==> config.mk <==
export PLATFORM = asap7
export DESIGN_NAME = mem_arbiter
export DESIGN_NICKNAME = d
export VERILOG_FILES = /design/src/rtl/mem_arb_pkg.sv /design/src/rtl/mem_arbiter_rr_arb2.sv /design/src/rtl/mem_arbiter.sv
export SDC_FILE = /design/constraint.sdc
export NUM_CORES = 1
export LEC_CHECK = 0
export ABC_AREA = 1
export BUFFER_PORTS_ARGS = -buffer_cell BUFx2_ASAP7_75t_R
export CAP_MARGIN = 20
export CORE_MARGIN = 2.5
export CORE_UTILIZATION = 45
export CORNER = WC
export CTS_CLUSTER_DIAMETER = 15
export DETAILED_ROUTE_END_ITERATION = 10
export PLACE_DENSITY = 0.89
export SETUP_SLACK_MARGIN = 10.0
export SLEW_MARGIN = 10
export SYNTH_ARGS = -nofsm -noshare
export SYNTH_HDL_FRONTEND = slang
export SYNTH_SLANG_ARGS = --single-unit
==> constraint.sdc <==
# times in ps, capacitances in fF
create_clock -name clk -period 335 [get_ports clk]
set_input_delay 33.5 -clock clk [delete_from_list [all_inputs] [get_ports clk]]
set_output_delay 33.5 -clock clk [all_outputs]
set_load 1 [all_outputs]
==> src/rtl/mem_arb_pkg.sv <==
`default_nettype none
// ============================================================================
// Module      : mem_arb_pkg
// Description : Shared constants for the RAM arbiter/sequencer.
// Revision    : 1.0 - initial release
// ============================================================================
package mem_arb_pkg;

    localparam int         c_STATE_W  = 2;
    localparam logic [1:0] c_ST_IDLE  = 2'd0;
    localparam logic [1:0] c_ST_ISSUE = 2'd1;
    localparam logic [1:0] c_ST_WAIT  = 2'd2;
    localparam logic [1:0] c_ST_DONE  = 2'd3;

    localparam logic OWN_CPU = 1'b0;
    localparam logic OWN_DBG = 1'b1;

    localparam int c_RAM_LAT_MIN = 1;
    localparam int c_RAM_LAT_MAX = 4;
    localparam int c_CNT_W       = 2;

endpackage
`default_nettype wire

==> src/rtl/mem_arbiter_rr_arb2.sv <==
`default_nettype none
// ============================================================================
// Module      : rr_arb2
// Description : Two-requester round-robin grant; last_grant is held by parent.
// Revision    : 1.0 - initial release
// ============================================================================
module rr_arb2
    import mem_arb_pkg::*;
(
    input  logic i_elig_cpu,
    input  logic i_elig_dbg,
    input  logic i_last_grant,
    output logic o_valid,
    output logic o_owner
);

    always_comb begin
        o_valid = i_elig_cpu | i_elig_dbg;
        o_owner = OWN_CPU;
        if (i_elig_cpu && i_elig_dbg) begin
            o_owner = ~i_last_grant;
        end else if (i_elig_dbg) begin
            o_owner = OWN_DBG;
        end
    end

endmodule
`default_nettype wire

==> src/rtl/mem_arbiter.sv <==
`default_nettype none
// ============================================================================
// Module      : mem_arbiter
// Description : Shares one synchronous RAM between the CPU and a debug port.
// Revision    : 1.0 - initial release
// ============================================================================
module mem_arbiter
    import mem_arb_pkg::*;
#(
    parameter int ADDR_W  = 10,
    parameter int DATA_W  = 32,
    parameter int RAM_LAT = 1
) (
    input  logic              clk,
    input  logic              rst,
    input  logic              cpu_req,
    input  logic              cpu_we,
    input  logic [31:0]       cpu_addr,
    input  logic [DATA_W-1:0] cpu_wdata,
    output logic [DATA_W-1:0] cpu_rdata,
    output logic              cpu_ready,
    input  logic              dbg_req,
    input  logic              dbg_we,
    input  logic [31:0]       dbg_addr,
    input  logic [DATA_W-1:0] dbg_wdata,
    output logic [DATA_W-1:0] dbg_rdata,
    output logic              dbg_ready,
    input  logic              dbg_hold,
    output logic [ADDR_W-1:0] ram_addr,
    output logic              ram_we,
    output logic [DATA_W-1:0] ram_din,
    input  logic [DATA_W-1:0] ram_dout,
    output logic              busy,
    output logic              owner
);

    // Out-of-range latencies are clamped to the supported window.
    localparam int c_LAT = (RAM_LAT < c_RAM_LAT_MIN) ? c_RAM_LAT_MIN :
                           (RAM_LAT > c_RAM_LAT_MAX) ? c_RAM_LAT_MAX : RAM_LAT;
    localparam logic [c_CNT_W-1:0] c_LAT_M1 = c_CNT_W'(c_LAT - 1);

    logic [c_STATE_W-1:0] r_state;
    logic [c_STATE_W-1:0] w_state_nxt;
    logic [c_CNT_W-1:0]   r_cnt;
    logic                 r_we;
    logic [ADDR_W-1:0]    r_addr;
    logic [DATA_W-1:0]    r_wdata;
    logic                 r_owner;
    logic                 r_last_grant;
    logic [DATA_W-1:0]    r_cpu_rdata;
    logic [DATA_W-1:0]    r_dbg_rdata;

    logic w_grant_valid;
    logic w_grant_owner;
    logic w_last_wait;
    logic w_unused_addr_bits;

    assign w_unused_addr_bits = ^{cpu_addr[31:ADDR_W+2], cpu_addr[1:0],
                                  dbg_addr[31:ADDR_W+2], dbg_addr[1:0]};

    rr_arb2 u_rr_arb2 (
        .i_elig_cpu   (cpu_req & ~dbg_hold),
        .i_elig_dbg   (dbg_req),
        .i_last_grant (r_last_grant),
        .o_valid      (w_grant_valid),
        .o_owner      (w_grant_owner)
    );

    assign w_last_wait = (r_state == c_ST_WAIT) && (r_cnt == c_LAT_M1);

    always_comb begin
        w_state_nxt = r_state;
        case (r_state)
            c_ST_IDLE:  if (w_grant_valid) w_state_nxt = c_ST_ISSUE;
            c_ST_ISSUE: w_state_nxt = c_ST_WAIT;
            c_ST_WAIT:  if (w_last_wait) w_state_nxt = c_ST_DONE;
            c_ST_DONE:  w_state_nxt = c_ST_IDLE;
            default:    w_state_nxt = c_ST_IDLE;
        endcase
    end

    always_ff @(posedge clk) begin
        if (rst) begin
            r_state      <= c_ST_IDLE;
            r_cnt        <= '0;
            r_we         <= 1'b0;
            r_addr       <= '0;
            r_wdata      <= '0;
            r_owner      <= OWN_CPU;
            r_last_grant <= OWN_DBG;
            r_cpu_rdata  <= '0;
            r_dbg_rdata  <= '0;
        end else begin
            r_state <= w_state_nxt;
            case (r_state)
                c_ST_IDLE: begin
                    if (w_grant_valid) begin
                        r_owner      <= w_grant_owner;
                        r_last_grant <= w_grant_owner;
                        if (w_grant_owner == OWN_DBG) begin
                            r_we    <= dbg_we;
                            r_addr  <= dbg_addr[ADDR_W+1:2];
                            r_wdata <= dbg_wdata;
                        end else begin
                            r_we    <= cpu_we;
                            r_addr  <= cpu_addr[ADDR_W+1:2];
                            r_wdata <= cpu_wdata;
                        end
                    end
                end
                c_ST_ISSUE: r_cnt <= '0;
                c_ST_WAIT: begin
                    r_cnt <= r_cnt + 1'b1;
                    // Read data lands only in the owning port's register.
                    if (w_last_wait && !r_we) begin
                        if (r_owner == OWN_DBG) r_dbg_rdata <= ram_dout;
                        else                    r_cpu_rdata <= ram_dout;
                    end
                end
                default: ;
            endcase
        end
    end

    assign ram_addr  = r_addr;
    assign ram_din   = r_wdata;
    assign ram_we    = (r_state == c_ST_ISSUE) && r_we;
    assign busy      = (r_state != c_ST_IDLE);
    assign owner     = r_owner;
    assign cpu_ready = (r_state == c_ST_DONE) && (r_owner == OWN_CPU);
    assign dbg_ready = (r_state == c_ST_DONE) && (r_owner == OWN_DBG);
    assign cpu_rdata = r_cpu_rdata;
    assign dbg_rdata = r_dbg_rdata;

endmodule
`default_nettype wire

# Yosys cells after proc, flatten, opt, wreduce, memory -nomap -nowiden
# Index checks and enable logic that the tools add are counted.
# Widths: inputs -> output; s select.
# classes
n_eq_ne	5
add_sub_neg	1
bitwise_logic	5
mux	9
reduce_logical	15
# ops
op	n
$mux 32	1
$mux 10	1
$pmux 2 s4	1
$logic_and 1x1->1	6
$reduce_and 3->1	2
$eq 2x2->1 const B	2
$logic_not 2->1	2
$mux 2	2
$pmux 2 s2	1
$reduce_and 2->1	2
$reduce_bool 2->1	2
$mux 1	3
$not 1->1	3
$add 2x1->2 const B	1
$eq 2x1->1 const B	1
$ne 2x1->1 const B	1
$ne 2x2->1 const B	1
$and 1x1->1	1
$logic_not 1->1	1
$or 1x1->1	1
# totals
out_inout_bits	111
word_cells	44
ff_bits	113
input_bits	167

# Depth between registers and ports, before layout
# Gate-level depths: netlist of the first run.
# logic_depth
word_depth	5
ltp_mapped	8
mapped_depth_nobuf	6

# Modules after synthesis
# A second synthesis of the first run with hierarchy kept.
# hier_totals
cells_unflattened	727
area_unflattened_um2	92.058
# modules_own_cells
mod	seq_area_each_um2	area_each_um2	cells_each	instances
mem_arbiter	32.951	91.796	724	1
rr_arb2	0.000	0.262	3	1

# Worst setup path before layout of the first run
# Ideal clock, no wire load.
# synth_path
kind	reg-to-reg
from	reg r_cnt[0]
to	reg r_cpu_rdata[0], in the netlist cpu_rdata[0]
path_stages_with_launch	7
required_ps	305.1
setup_time_ps	29.9
path_buffers	1
arrival_ps	312.8
path_slack_ps	-7.6
synth_period_minus_slack_ps	342.6
cell_sequence	DFFHQNx1 NAND2x1 NOR2x1 NAND2x2 BUFx2 OAI21x1 AOI21x1
# synth_between
elab_chain_cells	4
# synth_lines
item	line_no	rtl
from (decl)	mem_arbiter.sv:44	logic [c_CNT_W-1:0] r_cnt;
from (signal assigned)	mem_arbiter.sv:113	r_cnt <= r_cnt + 1'b1;
$logic_not 2->1	mem_arbiter.sv:69	assign w_last_wait = (r_state == c_ST_WAIT) && (r_cnt == c_LAT_M1);
$logic_and 1x1->1	mem_arbiter.sv:69	
$logic_and 1x1->1	mem_arbiter.sv:115	if (w_last_wait && !r_we) begin
$reduce_and 3->1 (no source line)	n/a	
to (signal assigned)	mem_arbiter.sv:117	else r_cpu_rdata <= ram_dout;
to (decl)	mem_arbiter.sv:50	logic [DATA_W-1:0] r_cpu_rdata;
# No other way between the ends.
# A chain may end at the register's enable or synchronous reset.

# Final worst setup path of the first run
# layout_path
from	reg r_owner, in the netlist owner
to	out dbg_ready
# layout_between
elab_chain_cells	1
# layout_lines
item	line_no	rtl
from (decl)	mem_arbiter.sv:48	logic r_owner;
from (signal assigned)	mem_arbiter.sv:98	r_owner <= w_grant_owner;
$logic_and 1x1->1	mem_arbiter.sv:131	assign dbg_ready = (r_state == c_ST_DONE) && (r_owner == OWN_DBG);
to (decl)	mem_arbiter.sv:27	output logic dbg_ready,
# No other way between the ends.

==> summary.txt, run 1 <==
Detailed routing
  – Antenna Violating Nets Remaining: 0
  – Final WL: 3.31 mm
  – Wl on M2: 955 um
  – Via density: 6.44
  – Vias post-DR: 8,885
  – Pre-antenna DRT Iters: 4
  – Wire length on M4: 536 um
  – Drt drc: 0
  – M3 routed WL: 1.61 mm
  – DR WL/cell: 2.40 um
  – DRT iter0 DRCs: 147

Floorplanning
  – Initial Utilization: 0.465
  – Num rows: 51
  – Area of the core: 195 um2
  – DIE AREA: 368 um2
  – Io pins: 278
  – Die W: 19.2 um
  – Die height: 19.2 um

Yosys
  – Seq cells post-synth: 113
  – Synth top area share: 0.364
  – XOR/XNOR Fraction of Synth Area: 0
  – Combinational family with the most area after synthesis: compound AO/OA/AOI/OAI gates
  – Yosys warning count: 1
  – Avg Synthesized Cell Area: 0.133 um2
  – Top post-synthesis cells by area: DFFHQNx1 (36%), AOI21x1 (20%), OAI21x1 (14%)
  – Compound-Gate Fraction of Synth Area: 0.342
  – Mapped Area: 90.6 um2
  – Synth async-reset ratio: 0
  – Post-synthesis net count: 849
  – Most frequent cell after synthesis: AOI21x1
  – Top cells by count, synth: AOI21x1 (154), INVx1 (114), DFFHQNx1 (113)
  – Adder-cell share of the synthesized area: 0
  – Distinct cells, synth: 18
  – Syn Inst Count: 682
  – Sequential fraction of the synthesis area: 0.364
  – Yosys top cell by area: DFFHQNx1
  – Simple-Gate Fraction of Synth Area: 0.180
  – Main synth FF type: DFFHQNx1

STA
  – Setup violations, final: 110
  – Max Slew Vio Count: 0
  – Crit share post-route: 1.13
  – Clock period minus worst slack: 380 ps
  – RSZ-0062 raised after global routing: yes
  – Hold Slack: 0.954 ps
  – Worst clock skew: 6.66 ps
  – Highest Clock Rate: 2630 MHz
  – Worst slew margin: 0.443
  – Post-layout worst setup margin: -44.7 ps
  – Measured slew at the worst slew-check pin: 178 ps
  – Final hold vios: 0

Clocking
  – CTS buffer count: 17
  – Clock Latency Late Sink: 121 ps
  – Clk root buf: BUFx4
  – Clock-pin slew on the worst setup and hold paths: 20 ps
  – CTS Buffer Depth: 2
  – CTS tree: built
  – # clock sinks: 113
  – H-tree Lvls: 4

Placement
  – Dpl ws: -11.3 ps
  – Number of port buffers: 233
  – Gpl congestion: 0.534
  – DPL Wire Length: 1.91 mm

Power
  – Pwr dens: 7240 mW/mm2
  – P_leak: 1.92 uW
  – Peak supply drop: 3080 uV

Finish
  – # diodes: 0
  – Share of layout cells above drive strength 1: 0.535
  – P&R area growth vs syn: 62.9%
  – Final net count: 1,434
  – Fill cells: 718

Worst hold path
  – Worst min-delay path class: primary input to register

Critical path
  – CP max FO: 4
  – Critical Path Source Type: register
  – Worst Path Required: 302 ps
  – Crit path capture type: primary output
  – Crit Path Class: register to primary output
  – Crit path DAT: 346 ps

Status
  – Failing checks: setup timing
  – Status: finished, violations left

Global route
  – First-pass GRT wire length: 4.41 mm
  – Total gr overflow: 0
  – Gr usage total: 0.0954
  – Number of global-route vias before repair: 7,941
  – Pin count of the biggest net entering global routing: 69

Run
  – Max_cap viols: 0
timing repair:
item | CTS | global route
endpoints found under the setup margin | 114 | 115
resized for setup | 51 | 49
hold buffers | 213 | 98
setup buffers | 8 | 10
pin swaps | 9 | 42
gates cloned | 4 | 9
hold endpoints to repair | 108 | 43
report_power, final:
| part | internal (uW) | leakage, uW | switching, uW | total (uW) |
|---|---|---|---|---|
| Clock | 231 | 0.100 | 130 | 362 |
| Combinational | 161 | 1.52 | 184 | 346 |
| Sequential | 353 | 0.301 | 8.74 | 362 |
| Total | 745 | 1.92 | 323 | 1070 |
kinds of logic (layout without fill, tap and decap cells):
group           after synthesis  in the layout
buf+inv                     173            768
compound gates              266            266
simple gates                130            130
flops                       113            113
metrics by stage:
step	util	power [uW]	setup TNS (ps)	cells	cell area [um2]
final	0.758	1070	-2469	1379	148
after global routing	0.758	1100	-3550	1379	148
after CTS	0.697	1010	-1922	1262	136
after floorplan	-	534	-544	682	90.8
after global placement	0.569	604	-215	1008	111
after detailed placement	0.569	607	-443	1008	111
worst max-delay path, cell delays in order (launching register included):
cell and delay [ps]:
DFFHQNx3 109, BUFx6f 39, INVx8 12, AND3x1 35, BUFx3 29
worst paths after layout:
kind,slack [ps],startpoint,end,depth (start not counted)
worst max-delay path,-45,owner,dbg_ready,4
worst min-delay path,1,rst,r_we,5
worst max register to register,-42,owner,dbg_rdata[15],6
worst min register to register,92,cpu_rdata[15],cpu_rdata[15],3
final cells by class:
| class | instances | area (um2) | area share |
|---|---|---|---|
| clock buffers | 27 | 4.90 | 0.0332 |
| clock inverters | 2 | 0.146 | 0.000987 |
| inverters | 118 | 5.38 | 0.0364 |
| multi-input cells | 396 | 49.5 | 0.335 |
| flip-flops and latches | 113 | 33.0 | 0.223 |
| well taps | 102 | 2.97 | 0.0201 |
| repair buffers | 621 | 51.8 | 0.351 |
layer usage:
metal | track usage | part of all wire | up-vias
M5 | 0.0320 | 0.061 | 0
M7 | 0 | 0 | -
M1 | - | - | 3371
M2 | 0.173 | 0.29 | 4589
M3 | 0.192 | 0.49 | 764
M6 | 0 | 0 | 0
M4 | 0.0710 | 0.16 | 161
flip-flops by register name, indices dropped and copies added (netlist names):
register      cells
owner             1
dbg_rdata        32
r_state           2
r_last_grant      1
r_cnt             2
r_we              1
ram_addr         10
ram_din          32
cpu_rdata        32
cell usage in the layout (no fill, tap or decap), types with 13 or more instances in the layout:
cell type	count
AOI21x1	154
BUFx10	18
BUFx12f	16
BUFx2	553
BUFx3	13
BUFx6f	31
DFFHQNx1	112
INVx1	112
NAND2x1	47
NAND3x1	51
NAND3x2	14
OAI21x1	110
Power figures use the tool's default switching activity.
==> inputs of run 2 (changes only) <==
CELL_PAD_IN_SITES_DETAIL_PLACEMENT = 1   (was unset)
CELL_PAD_IN_SITES_GLOBAL_PLACEMENT = 2   (was unset)
CORE_UTILIZATION = 28   (was 45)
PLACE_DENSITY = unset   (was 0.89)
PLACE_DENSITY_LB_ADDON = 0.1   (was unset)
==> summary.txt, run 2 (synthesis gave the netlist of run 1 again) <==
Status
  – Status: finished, violations left
  – Failing checks: setup timing

Floorplanning
  – Die W: 23.0 um (+20%)
  – Num rows: 65 (+27%)
  – Die height: 23.0 um (+20%)
  – Io pins: 278 (unchanged)
  – DIE AREA: 529 um2 (+44%)
  – Area of the core: 315 um2 (+62%)
  – Initial Utilization: 0.288 (-0.177)

STA
  – Crit share post-route: 1.12 (-0.0152)
  – RSZ-0062 raised after global routing: yes
  – Total negative setup slack: -1829 ps (+640 ps)
  – Post-layout worst setup margin: -39.6 ps (+5.11 ps)
  – Highest Clock Rate: 2670 MHz (+1.4%)
  – Worst slew margin: 0.291 (-0.152)
  – Setup violations, final: 101 (-8.2%)
  – Worst clock skew: 6.94 ps (+0.282 ps)
  – Final hold vios: 0 (unchanged)
  – Measured slew at the worst slew-check pin: 227 ps (+48.7 ps)
  – Clock period minus worst slack: 375 ps (-5.11 ps)
  – Max Slew Vio Count: 0 (unchanged)

Finish
  – Share of layout cells above drive strength 1: 0.545 (+0.0105)
  – Commonest non-fill, non-tap cell in the layout: BUFx2
  – P&R area growth vs syn: 69.5%
  – Post-Layout Inst Area: 154 um2 (+4.0%)
  – # diodes: 0 (unchanged)
  – Fill cells: 2,204 (+210%)
  – Final non-filler cell total: 1,441 (+4.5%)
  – Final net count: 1,465 (+2.2%)
  – Commonest non-fill, non-tap cells in the layout: BUFx2 (572), AOI21x1 (154), INVx1 (112), DFFHQNx1 (112), OAI21x1 (110)

Power
  – Psw: 330 uW (+2.2%)
  – P_int: 802 uW (+7.6%)
  – P_leak: 2.06 uW (+7.5%)
  – Clock power share: 0.363 (+0.025)
  – Comb pwr share: 0.319 (-0.005)
  – Peak supply drop: 2690 uV (-13%)
  – Reg power frac: 0.318 (-0.020)
  – Sw Share: 0.291 (-0.0107)
  – Pwr dens: 7380 mW/mm2 (+1.9%)

Run
  – Max_cap viols: 0 (unchanged)

Global route
  – Gr usage total: 0.0725 (-0.0229)
  – Total gr overflow: 0 (unchanged)
  – Pin count of the biggest net entering global routing: 48 (-30%)
  – First-pass GRT wire length: 4.76 mm (+7.8%)
  – Number of global-route vias before repair: 8,247 (+3.9%)

Placement
  – Gpl congestion: 0.547 (+2.5%)
  – Cell Area, Placed: 112 um2 (+1.3%)
  – Number of port buffers: 233 (unchanged)
  – Dpl ws: -6.82 ps (+4.43 ps)
  – Dpl cells: 1,041 (+3.3%)
  – DPL Wire Length: 2.27 mm (+19%)

Worst hold path
  – Hold Path Depth: 5 (unchanged)
  – Worst min-delay path class: primary input to register

Clocking
  – Clk root buf: BUFx4
  – Clock-pin slew on the worst setup and hold paths: 21 ps (about the same)
  – CTS tree: built
  – Clock Latency Late Sink: 122 ps (+2 ps)
  – CTS buffer count: 17 (unchanged)
  – # clock sinks: 113 (unchanged)
  – H-tree Lvls: 4 (unchanged)
  – CTS Buffer Depth: 2 (unchanged)

Critical path
  – Crit Path Class: register to primary output
  – Critical Path Source Type: register
  – CP max FO: 4 (unchanged)
  – Crit path capture type: primary output
  – Worst Path Required: 302 ps (about the same)
  – Crit path DAT: 341 ps (-5 ps)
  – Reg2Reg Depth: 9 (+3)

Detailed routing
  – Pre-antenna DRT Iters: 4 (unchanged)
  – Via density: 5.99 (-7.0%)
  – DRT iter0 DRCs: 65 (-56%)
  – Vias post-DR: 8,638 (-2.8%)
  – DR WL/cell: 2.37 um (-1.0%)
  – Final WL: 3.42 mm (+3.4%)
  – Drt drc: 0 (unchanged)
  – Antenna Violating Nets Remaining: 0 (unchanged)
run 2: cell types whose count changed in the layout (fill, tap and decap cells not counted), sizes merged:
cell,before,now
INV,120,122
BUF,648,680
run 2: critical path, cell delays in order (launching register included):
cell,delay [ps]
DFFHQNx3,126
INVx6,25
AND3x1,39
BUFx3,28
run 2: power groups by stage:
stage | clock, uW | combinational [uW] | sequential, uW
after floorplan | 0 | 163 | 370
after global placement | 0 | 241 | 371
after CTS | 417 | 335 | 361
after detailed placement | 0 | 244 | 371
final | 412 | 361 | 361
after global routing | 430 | 380 | 362
run 2: path summary, 6_finish.rpt:
check                 from  slack, ps       endpoint
max                  owner        -40      dbg_ready
min           ram_dout[15]          9  dbg_rdata[15]
min reg2reg  dbg_rdata[13]         93  dbg_rdata[13]
max reg2reg     r_state[0]        -26  cpu_rdata[28]
run 2: metal layers:
metal,GRT usage,wire length [um],vias to the layer above
M5,0.0342,235,0
M7,0,0,-
M6,0,0,0
M3,0.141,1590,423
M2,0.137,1230,4616
M1,-,-,3439
M4,0.0430,364,160
run 2: what timing repair did:
item                       CTS  global route
gates resized for setup    112            27
pin swaps                   73            33
setup endpoints to repair  103           114
cloned                      16             2
setup buffers               18             8
hold buffers               222           105
hold endpoints to repair   112            43
run 2: layout make-up:
cell class | count | area, um2 | area share
timing repair buffer | 652 | 56.4 | 0.367
inverter | 118 | 5.38 | 0.0350
multi-input combinational | 396 | 49.2 | 0.320
clock inverter | 4 | 0.292 | 0.00190
tap | 130 | 3.79 | 0.0247
sequential | 113 | 33.0 | 0.215
clock buffer | 28 | 5.60 | 0.0364
run 2: through the flow:
stage / util / power [uW] / hold WS, ps
floorplan: - / 534 / 46.1
global placement: 0.357 / 611 / 73.6
detailed placement: 0.357 / 615 / 74.2
CTS: 0.457 / 1110 / -57.7
global route: 0.488 / 1170 / 4.03
finish: 0.488 / 1130 / 9.13
==> inputs of run 3 (changes only) <==
BUFFER_PORTS_ARGS = unset   (was -buffer_cell BUFx2_ASAP7_75t_R)
CORE_UTILIZATION = 42   (was 28)
DONT_BUFFER_PORTS = 1   (was unset)
clock period = 470 ps   (was 335 ps; I/O delays follow)
==> summary.txt, run 3 (synthesis gave the netlist of run 1 again) <==
Status
  – Status: finished, violations left
  – Failing checks: hold timing

Detailed routing
  – Wl on M2: 849 um (-31%)
  – Wire length on M4: 399 um (+9.6%)
  – DRT iter0 DRCs: 158 (+140%)
  – Final WL: 2.87 mm (-16%)
  – M3 routed WL: 1.41 mm (-12%)
  – Max layer used: M6
  – DR WL/cell: 2.52 um (+6.1%)
  – Vias post-DR: 7,361 (-15%)
  – Pre-antenna DRT Iters: 4 (unchanged)
  – Drt drc: 0 (unchanged)
  – Via density: 6.47 (+8.0%)
  – Antenna Violating Nets Remaining: 0 (unchanged)

Clocking
  – H-tree Lvls: 4 (unchanged)
  – # clock sinks: 113 (unchanged)
  – Clock Latency Late Sink: 120 ps (-2 ps)
  – CTS buffer count: 17 (unchanged)
  – CTS Buffer Depth: 2 (unchanged)
  – CTS tree: built
  – Post-CTS Setup Repair Bufs: 0 (-18)
  – Clk root buf: BUFx4
  – Clock-pin slew on the worst setup and hold paths: 21 ps (about the same)

STA
  – Worst clock skew: 6.91 ps (-0.0344 ps)
  – Setup violations, final: 0 (-100%)
  – Measured slew at the worst slew-check pin: 258 ps (+30.7 ps)
  – Highest Clock Rate: 2250 MHz
  – Crit share post-route: 0.946
  – Hold Slack: -61.0 ps (-70.1 ps)
  – Clock period minus worst slack: 445 ps
  – Max Slew Vio Count: 0 (unchanged)
  – Total negative setup slack: 0 ps (+1829 ps)
  – Worst slew margin: 0.195 (-0.0961)
  – Final hold vios: 5 (+5)
  – RSZ-0062 raised after global routing: yes

Critical path
  – Crit path DAT: 544 ps (+203 ps)
  – Crit path capture type: register
  – CP max FO: 37 (+33)
  – Worst Path Required: 570 ps (+268 ps)
  – Critical Path Source Type: register
  – Crit Path Class: register to register
  – Reg2Reg Depth: 8 (-1)

Finish
  – # diodes: 0 (unchanged)
  – Fill cells: 1,582 (-28%)
  – P&R area growth vs syn: 36.3%
  – Share of layout cells above drive strength 1: 0.406 (-0.139)
  – Final net count: 1,185 (-19%)
  – Sequential Area: 33.0 um2 (unchanged)
  – Commonest non-fill, non-tap cell in the layout: BUFx2
  – Post-Route Utilization: 0.590 (+0.102)
  – Footprint of the multi-input gates: 47.3 um2 (-3.8%)
  – Commonest non-fill, non-tap cells in the layout: BUFx2 (354), AOI21x1 (154), INVx1 (112), DFFHQNx1 (112), OAI21x1 (110)

Power
  – Reg power frac: 0.343 (+0.025)
  – P_int: 540 uW (-33%)
  – Comb pwr share: 0.242 (-0.077)
  – Pwr dens: 6090 mW/mm2 (-18%)
  – Psw: 211 uW (-36%)
  – Sw Share: 0.280 (-0.0108)
  – P_leak: 1.47 uW (-29%)
  – Clock power share: 0.415 (+0.052)
  – Peak supply drop: 2510 uV (-6.8%)

Floorplanning
  – Area of the core: 209 um2 (-33%)
  – Die W: 19.7 um (-14%)
  – DIE AREA: 388 um2 (-27%)
  – Io pins: 278 (unchanged)
  – Num rows: 53 (-18%)
  – Die height: 19.7 um (-14%)
  – Initial Utilization: 0.433 (+0.145)

Placement
  – Number of port buffers: 0 (-100%)
  – Gpl congestion: 0.520 (-4.9%)
  – DPL Wire Length: 1.85 mm (-19%)

Global route
  – Number of global-route vias before repair: 6,537 (-21%)
  – Pin count of the biggest net entering global routing: 70 (+46%)
  – Gr usage total: 0.0785 (+0.00606)
  – Total gr overflow: 0 (unchanged)
  – First-pass GRT wire length: 3.77 mm (-21%)

Worst hold path
  – Hold Path Depth: 2 (-3)
  – Worst min-delay path class: primary input to register

Run
  – Max_cap viols: 0 (unchanged)
[run 3: stage by stage]
step	instance area [um2]	setup slack, ps	total power (uW)	instances
finish	124	25.4	752	1137
global route	124	8.52	775	1137
CTS	109	15.6	725	943
detailed placement	90.8	64.5	388	752
global placement	90.8	76.2	386	752
floorplan	90.6	127	380	682
[run 3: power groups by stage]
stage          Clock (uW)  Sequential [uW]  Combinational [uW]
3_3_place_gp            0              265                 121
3_5_place_dp            0              265                 123
4_1_cts               316              258                 151
2_1_floorplan           0              264                 116
6_report              312              258                 182
5_1_grt               324              259                 192
[run 3: timing repair]
action,4_1_cts,5_1_grt
setup endpoints to repair,1,18
hold buffers,159,192
endpoints found under the hold margin,113,78
[run 3: routing by layer]
metal / track usage / vias to the layer above
M3: 0.150 / 420
M2: 0.127 / 3900
M4: 0.0688 / 149
M5: 0.0440 / 2
M6: 0 / 0
M7: 0 / -
M1: - / 2890
[run 3: cell type report]
| cell class | instances | area share |
|---|---|---|
| sequential | 113 | 0.267 |
| inverter | 118 | 0.0430 |
| timing repair buffer | 372 | 0.230 |
| multi-input combinational | 396 | 0.383 |
| clock buffer | 30 | 0.0505 |
| clock inverter | 2 | 0.00118 |
| tap | 106 | 0.0250 |
[run 3: worst max-delay path, cell delays in order (launching register included)]
cell      delay (ps)
DFFHQNx1         112
NAND2x2           54
INVx2             22
NAND2x2           26
BUFx8             70
AOI21x1           30
BUFx2             41
AOI21x1           17
BUFx2             30
[run 3: final timing paths]
path	end	slack [ps]	from
worst max register to register	ram_din[24]	25	r_state[1]
worst min-delay path	ram_addr[0]	-61	dbg_addr[2]
worst min register to register	cpu_rdata[5]	100	cpu_rdata[5]
worst max-delay path	ram_din[24]	25	r_state[1]
